`src/rtl/noc_input_unit.sv`:
```
// rtl/noc_input_unit.sv - two-source round-robin NoC input FIFO with head ECC syndrome check
// Optional feature macro: NOC_INPUT_UNIT_ECC_CHECK_EN
module noc_input_unit #(
  parameter int         DEPTH      = 4,
  parameter logic [3:0] LOCAL_ADDR = 4'h0
) (
  input  logic        clk,
  input  logic        reset,
  input  logic        core_valid,
  output logic        core_ready,
  input  logic [10:0] core_data,
  input  logic [1:0]  core_ctrl,
  input  logic        link_valid,
  output logic        link_ready,
  input  logic [10:0] link_data,
  output logic        out_valid,
  input  logic        out_ready,
  output logic [10:0] out_data,
  output logic        out_local,
  output logic [4:0]  count,
  output logic        ecc_err,
  output logic [7:0]  ecc_err_cnt
);

  localparam int         AW       = $clog2(DEPTH);
  localparam logic [4:0] FULL_CNT = 5'(DEPTH);

  logic [10:0]   mem_q [DEPTH];
  logic [AW-1:0] wr_ptr_q, wr_ptr_d;
  logic [AW-1:0] rd_ptr_q, rd_ptr_d;
  logic [4:0]    count_q, count_d;
  logic          rr_q, rr_d;
  logic          full, core_grant, link_grant, wr_en, rd_en;
  logic [10:0]   wr_data;

  // Fullness is judged on the registered count, so a same-cycle read never frees a slot.
  always_comb begin
    full       = (count_q == FULL_CNT);
    core_grant = !reset && !full && core_valid && (!link_valid || !rr_q);
    link_grant = !reset && !full && link_valid && (!core_valid || rr_q);
    wr_en      = link_grant || (core_grant && core_ctrl == 2'd2);
    wr_data    = link_grant ? link_data : core_data;
    rd_en      = out_valid && out_ready;

    rr_d = rr_q;
    if (!full && core_valid && link_valid) rr_d = ~rr_q;

    wr_ptr_d = wr_ptr_q;
    if (wr_en) wr_ptr_d = wr_ptr_q + AW'(1);
    rd_ptr_d = rd_ptr_q;
    if (rd_en) rd_ptr_d = rd_ptr_q + AW'(1);

    count_d = count_q;
    case ({wr_en, rd_en})
      2'b10:   count_d = count_q + 5'd1;
      2'b01:   count_d = count_q - 5'd1;
      default: count_d = count_q;
    endcase
  end

  always_ff @(posedge clk or posedge reset) begin
    if (reset) begin
      wr_ptr_q <= '0;
      rd_ptr_q <= '0;
      count_q  <= '0;
      rr_q     <= 1'b0;
    end else begin
      wr_ptr_q <= wr_ptr_d;
      rd_ptr_q <= rd_ptr_d;
      count_q  <= count_d;
      rr_q     <= rr_d;
    end
  end

  always_ff @(posedge clk) begin
    if (wr_en) mem_q[wr_ptr_q] <= wr_data;
  end

  assign core_ready = core_grant;
  assign link_ready = link_grant;
  assign count      = count_q;
  assign out_valid  = (count_q != 5'd0);
  assign out_data   = mem_q[rd_ptr_q];
  assign out_local  = out_valid && (out_data[3:0] == LOCAL_ADDR);

`ifdef NOC_INPUT_UNIT_ECC_CHECK_EN
  logic [6:0] r;
  logic [2:0] syndrome;
  logic [7:0] err_cnt_q, err_cnt_d;

  always_comb begin
    r        = out_data[10:4];
    syndrome = {r[3] ^ r[4] ^ r[5] ^ r[6],
                r[1] ^ r[2] ^ r[5] ^ r[6],
                r[0] ^ r[2] ^ r[4] ^ r[6]};
    err_cnt_d = err_cnt_q;
    if (rd_en && ecc_err && err_cnt_q != 8'hFF) err_cnt_d = err_cnt_q + 8'd1;
  end

  always_ff @(posedge clk or posedge reset) begin
    if (reset) err_cnt_q <= '0;
    else       err_cnt_q <= err_cnt_d;
  end

  assign ecc_err     = out_valid && (syndrome != 3'd0);
  assign ecc_err_cnt = err_cnt_q;
`else
  assign ecc_err     = 1'b0;
  assign ecc_err_cnt = 8'd0;
`endif

endmodule

```
`config.mk`:
```
export PLATFORM = asap7
export DESIGN_NAME = noc_input_unit
export DESIGN_NICKNAME = d
export VERILOG_FILES = /design/src/rtl/noc_input_unit.sv
export SDC_FILE = /design/constraint.sdc
export NUM_CORES = 1
export LEC_CHECK = 0
export ABC_AREA = 0
export BUFFER_PORTS_ARGS = -buffer_cell BUFx2_ASAP7_75t_R
export CORE_MARGIN = 2
export CORE_UTILIZATION = 45
export CORNER = TC
export CTS_BUF_LIST = BUFx8_ASAP7_75t_R
export DETAILED_ROUTE_END_ITERATION = 6
export PLACE_DENSITY = 0.66
export SLEW_MARGIN = 20
export SYNTH_ARGS = -nofsm -noshare
export SYNTH_HDL_FRONTEND = slang
export SYNTH_SLANG_ARGS = --single-unit
```
`constraint.sdc`:
```
# times in ps, capacitances in fF
create_clock -name clk -period 440 [get_ports clk]
set_input_delay 44 -clock clk [delete_from_list [all_inputs] [get_ports clk]]
set_output_delay 44 -clock clk [all_outputs]
set_load 1 [all_outputs]
```
==> reports/summary.txt, run 1 <==
Synth Cell Area - 60.2 um^2
xor and xnor area share after synthesis - 1.33%
top-count cell post-synth - INVx1
Main synth FF type - DFFHQNx1
status - completed
Synth Instances - 405
clock net sink count - 54
vias in the first global route - 3651
M4 Wirelength - 153 um
Peak VDD IR - 4.41 mV
post-CTS setup buffers - 0
M3 wire length - 617 um
DRT iter0 DRCs - 108
PwrDens - 16400 nW/um^2
largest cells by area after synthesis - DFFHQNx1, AO31x2, OA31x2
Tmin final - 390 ps
hold crit path type - in2async
Tot GR Track Use - 6.39%
WL per Instance - 2.55 um
worst slew pin tran - 239 ps
setup TNS - 0 ps
fraction of layout cells with a size suffix above 1 - 46.9%
# rows - 42
Final Max Tran Viols - 0
Worst slew margin - 25.4%
Worst R2R Setup Slack - 58 ps
Vias per Instance - 7.78
drt total wl - 1330 um
post-cts resize count - 0
Static Leak - 0.0408 uW
CP startpoint kind - register
clock root buffer - BUFx8
DRT M2 WL - 525 um
CTS tree - done
CP max-delay cell - DFFASRHQNx1
Critical Path Sink Type - output pin
post-synthesis register bit count - 54
DRT antenna net count - 0
Buf/Inv on CP - 2
Initial Utilization - 46.2%
IO Pins - 58
CP max stage delay - 135 ps
total gr overflow - 0
Post-synth top cells - INVx1, OA31x2, AO31x2
Synth Warn # - 1
WS Path Type - reg2out
CP arrival - 346 ps
Async SR Flop Fraction - 18.5%
Die Footprint - 242 um^2
CORE AREA - 130 um^2
Worst-path clk slew - 21 ps
CTS buffer count - 5
GPL Wtd Cong - 0.550
Final Hold Violating Endpoints - 0
area fraction in compound gates after synthesis - 45.4%
fin crit share - 88.6%
Max Freq - 2560 MHz
DIE WIDTH - 15.6 um
Simple-Gate Fraction of Synth Area - 13.7%
DRC violations left - 0
maximum fanout along the worst path - 20
number of distinct library cells after synthesis - 38
adder-cell share of the synthesized area - 0.339%
Avg Cell Area, Syn - 0.149 um^2
register area share after synthesis - 27.6%
Final HPWL DP - 898 um
Final #Nets - 466
Layout Skew - 3.69 ps
H-tree depth - 2
Final setup viols - 0
reg2reg end - count[2]
hold buffer count at cts - 0
largest family of logic cells by synthesized area - compound AO/OA/AOI/OAI gates
Top delay family on crit path - flip-flops
via count - 4053
Reg2Reg Depth - 9
Clock Tree Buf Depth - 2
Synth area leader - DFFHQNx1
input/output buffers - 48
Layout Area Growth over Synthesis - 7.38%
max cap viols - 0
worst skew pair latency - 51 ps
pin count of the biggest net entering global routing - 56
1st-pass router iterations - 4
Die Height - 15.6 um
WP data required - 396 ps
n_diodes - 0
critical path, cell by cell - BUFx3 -> NAND2x1 -> OA211x2 -> AO21x1 -> BUFx2
setup repair after global routing missed its margin - false
final hold slack - 3.29 ps
post-synth top area share - 21.3%
reg-to-reg startpoint - count[1]
global-route wire length before repair - 2000 um
max layer used - M5
## kinds of logic after synthesis
| family | after synthesis |
|---|---|
| xor gates and xnor gates | 5 |
| buffers and inverters | 109 |
| AOI/OAI and AO/OA | 150 |
| DFF | 54 |
| and+or+nand+nor | 84 |
| other | 2 |
| adders and majority gates | 1 |
## per-layer routing
metal  track usage (%)  vias up
M1                   -     1493
M2                15.1     2283
M3                12.1      241
M4                2.64       36
M5                1.15        0
M6                   0        0
M7                   0        -
## layout make-up
class	count	area, um^2
Tap cell	84	2.45
Clock buffer	6	1.05
Timing Repair Buffer	55	4.17
Sequential cell	54	16.6
Fill cell	619	65.8
Inverter	61	2.71
Tie cell	19	0.831
Clock inverter	2	0.204
Multi-Input combinational cell	240	36.6
## per-stage QoR
step	std cells	power (uW)	setup WS, ps	util [%]	instance area, um^2
floorplan	422	882	44.0	-	61.0
global placement	513	959	66.4	48.6	63.4
detailed placement	513	964	59.9	48.6	63.4
CTS	521	1060	50.7	49.6	64.7
global route	521	1100	41.1	49.6	64.7
finish	521	1060	50.0	49.6	64.7
## worst max-delay path by stage
stage	slack, ps	from	cells after the start	to
global placement	66	count[1]	9	count[2]
finish	50	rd_ptr_q[0]	5	out_data[5]
CTS	51	rd_ptr_q[0]	5	out_data[5]
global route	41	rd_ptr_q[0]	5	out_data[5]
floorplan	44	rr_q	11	count[2]
detailed placement	60	count[0]	9	count[2]
## where the power goes
part	internal, uW	switching [uW]
logic	322	294
clock network	49.4	53.5
registers	282	59.6
total	654	407
## cells in the final DEF, fill, tap and decap left out, types with 2 or more instances in the layout
cell and instances:
AND5x1 3, XNOR2x2 5, TIELOx1 9, OR4x1 11, NAND3x1 2, BUFx2 48
AND2x2 7, NAND2x1 16, OA21x2 11, NOR2x1 11, AO31x2 46, OR5x1 3
OR3x1 3, TIEHIx1 10, OA31x2 47, AO221x1 4, OR2x2 3, AND3x1 15
INVx2 3, DFFASRHQNx1 10, OA211x2 14, AO21x1 21, OAI21x1 2, INVx1 58
DFFHQNx1 44, AND4x1 6, BUFx8 6, AO211x2 2, BUFx3 6
## sequential cells by signal, indices dropped and copies added, names as in the netlist
signal,flops
count,5
wr_ptr_q,2
rd_ptr_q,2
rr_q,1
mem_q,44
Note: power is estimated with default switching activity, not from simulation.
==> run 2: changes to the inputs <==
Settings changed: PLACE_DENSITY 0.66 to 0.68.
==> run 2 against run 1 <==
Clock power shrank 9.9%. Die area unchanged. Setup slack got worse by 6.3 ps. Clock skew is 0.34 ps higher. Power shrank 1.0%. Fmax fell by 1.6%. Count of clock-buffer cells in the layout fell by 1. Register-to-register slack got worse by 14 ps. Highest routed layer unchanged.
==> reports/summary.txt, run 2 (same netlist as run 1, synthesis figures left out) <==
status - completed (unchanged)
final instance area - 64.5 um^2 (was 64.7 um^2)
Static Leak - 0.0406 uW (was 0.0408 uW)
setup repair after global routing missed its margin - false (unchanged)
most common cell after layout, fill and taps aside - INVx1 (unchanged)
n_diodes - 0 (unchanged)
Worst-path clk slew - 21 ps (about the same)
Final HPWL DP - 875 um (was 898 um)
Die Footprint - 242 um^2 (unchanged)
placed cell count - 513 (unchanged)
worst slew pin tran - 226 ps (was 239 ps)
Critical Path Sink Type - register (was output pin)
Post-DP Area - 63.4 um^2 (unchanged)
WS Path Type - reg2reg (was reg2out)
post-cts resize count - 0 (unchanged)
# rows - 42 (unchanged)
Die Height - 15.6 um (unchanged)
hold crit path type - in2async (unchanged)
Clock Tree Buf Depth - 2 (unchanged)
IO Pins - 58 (unchanged)
Final #Nets - 466 (unchanged)
CP max stage delay - 94 ps (was 135 ps)
input/output buffers - 48 (unchanged)
reg2reg end - count[2] (unchanged)
CP max-delay cell - DFFASRHQNx1 (unchanged)
post-CTS setup buffers - 0 (unchanged)
CP arrival - 432 ps (was 346 ps)
Reg with most FFs - mem_q (unchanged)
drt total wl - 1280 um (was 1330 um)
worst skew pair latency - 51 ps (about the same)
Max Freq - 2520 MHz (was 2560 MHz)
CORE AREA - 130 um^2 (unchanged)
Layout Skew - 4.03 ps (was 3.69 ps)
DRT antenna net count - 0 (unchanged)
Filler cells - 609 (was 619)
Post-Layout Cell Count - 520 (was 521)
GPL Wtd Cong - 0.534 (was 0.550)
CTS buffer count - 5 (unchanged)
hold buffer count at cts - 0 (unchanged)
Layout Area Growth over Synthesis - 7.07% (was 7.38%)
Vias per Instance - 7.62 (was 7.78)
clock net sink count - 54 (unchanged)
Worst R2R Setup Slack - 44 ps (was 58 ps)
via count - 3964 (was 4053)
Initial Utilization - 46.2% (unchanged)
setup TNS - 0 ps (unchanged)
max cap viols - 0 (unchanged)
cell count along the critical path - 8 (was 5)
vias in the first global route - 3643 (was 3651)
Pwr Total - 1050 uW (was 1060 uW)
pin count of the biggest net entering global routing - 56 (unchanged)
WL per Instance - 2.46 um (was 2.55 um)
Final Hold Violating Endpoints - 0 (unchanged)
Worst Setup EP - count[2] (was out_data[5])
Reg2Reg Depth - 8 (was 9)
CTS tree - done (unchanged)
Tot GR Track Use - 6.23% (was 6.39%)
DRT iter0 DRCs - 65 (was 108)
Buf/Inv on CP - 1 (was 2)
CP startpoint kind - register (unchanged)
Final setup viols - 0 (unchanged)
DRC violations left - 0 (unchanged)
critical path, cell by cell - AND5x2 -> NOR2x1 -> AND2x2 -> FAx1 -> INVx1 -> AOI221x1 -> OR5x1 -> AND4x1 (was BUFx3 -> NAND2x1 -> OA211x2 -> AO21x1 -> BUFx2)
beginning of the critical path - count[3] (was rd_ptr_q[0])
Peak VDD IR - 4.77 mV (was 4.41 mV)
Tmin final - 396 ps (was 390 ps)
fraction of layout cells with a size suffix above 1 - 46.8% (was 46.9%)
reg-to-reg startpoint - count[3] (was count[1])
Worst slew margin - 29.4% (was 25.4%)
final hold slack - 2.53 ps (was 3.29 ps)
WP data required - 476 ps (was 396 ps)
max reg flops - 44 (unchanged)
Final Max Tran Viols - 0 (unchanged)
clock root buffer - BUFx8 (unchanged)
maximum fanout along the worst path - 10 (was 20)
PwrDens - 16300 nW/um^2 (was 16400 nW/um^2)
most frequent cells in the layout - INVx1, BUFx2, OA31x2, AO31x2, DFFHQNx1 (unchanged)
1st-pass router iterations - 3 (was 4)
H-tree depth - 2 (unchanged)
global-route wire length before repair - 1960 um (was 2000 um)
fin crit share - 90.1% (was 88.6%)
Top delay family on crit path - simple AND/OR/NAND/NOR gates (was flip-flops)
total gr overflow - 0 (unchanged)
DIE WIDTH - 15.6 um (unchanged)
-- run 2: worst min-delay path by stage --
stage               endpoint  slack [ps]  cells past startpoint
floorplan           count[0]          35                      1
global placement    count[3]          62                      2
detailed placement  count[3]          62                      2
CTS                 count[3]           4                      2
global route        count[3]           4                      2
finish              count[3]           3                      2
-- run 2: area by class of cell --
| class | count | area [um^2] | area share [%] |
|---|---|---|---|
| Tie cell | 19 | 0.831 | 1.29 |
| Multi-Input combinational cell | 240 | 36.6 | 56.8 |
| Timing Repair Buffer | 55 | 4.17 | 6.47 |
| Clock inverter | 2 | 0.190 | 0.294 |
| Clock buffer | 5 | 0.875 | 1.36 |
| Tap cell | 84 | 2.45 | 3.80 |
| Inverter | 61 | 2.71 | 4.21 |
| Sequential cell | 54 | 16.6 | 25.8 |
-- run 2: metrics by stage --
stage | util [%] | worst slack, ps
after global routing | 49.4 | 31.6
final | 49.4 | 43.7
after detailed placement | 48.6 | 48.2
after global placement | 48.6 | 58.1
after CTS | 49.4 | 48.8
after floorplan | - | 44.0
-- run 2: layer usage --
metal	GRT usage [%]	routed length [um]
M7	0	0
M4	2.27	135
M2	14.2	500
M3	12.3	612
M5	1.30	32
M6	0	0
-- run 2: power by group --
part,internal (uW),total (uW),leakage [uW],switching (uW)
sequential,282,344,0.0119,62.2
combinational,322,613,0.0273,291
clock,41.7,92.8,0.00142,51.1
total,646,1050,0.0406,404
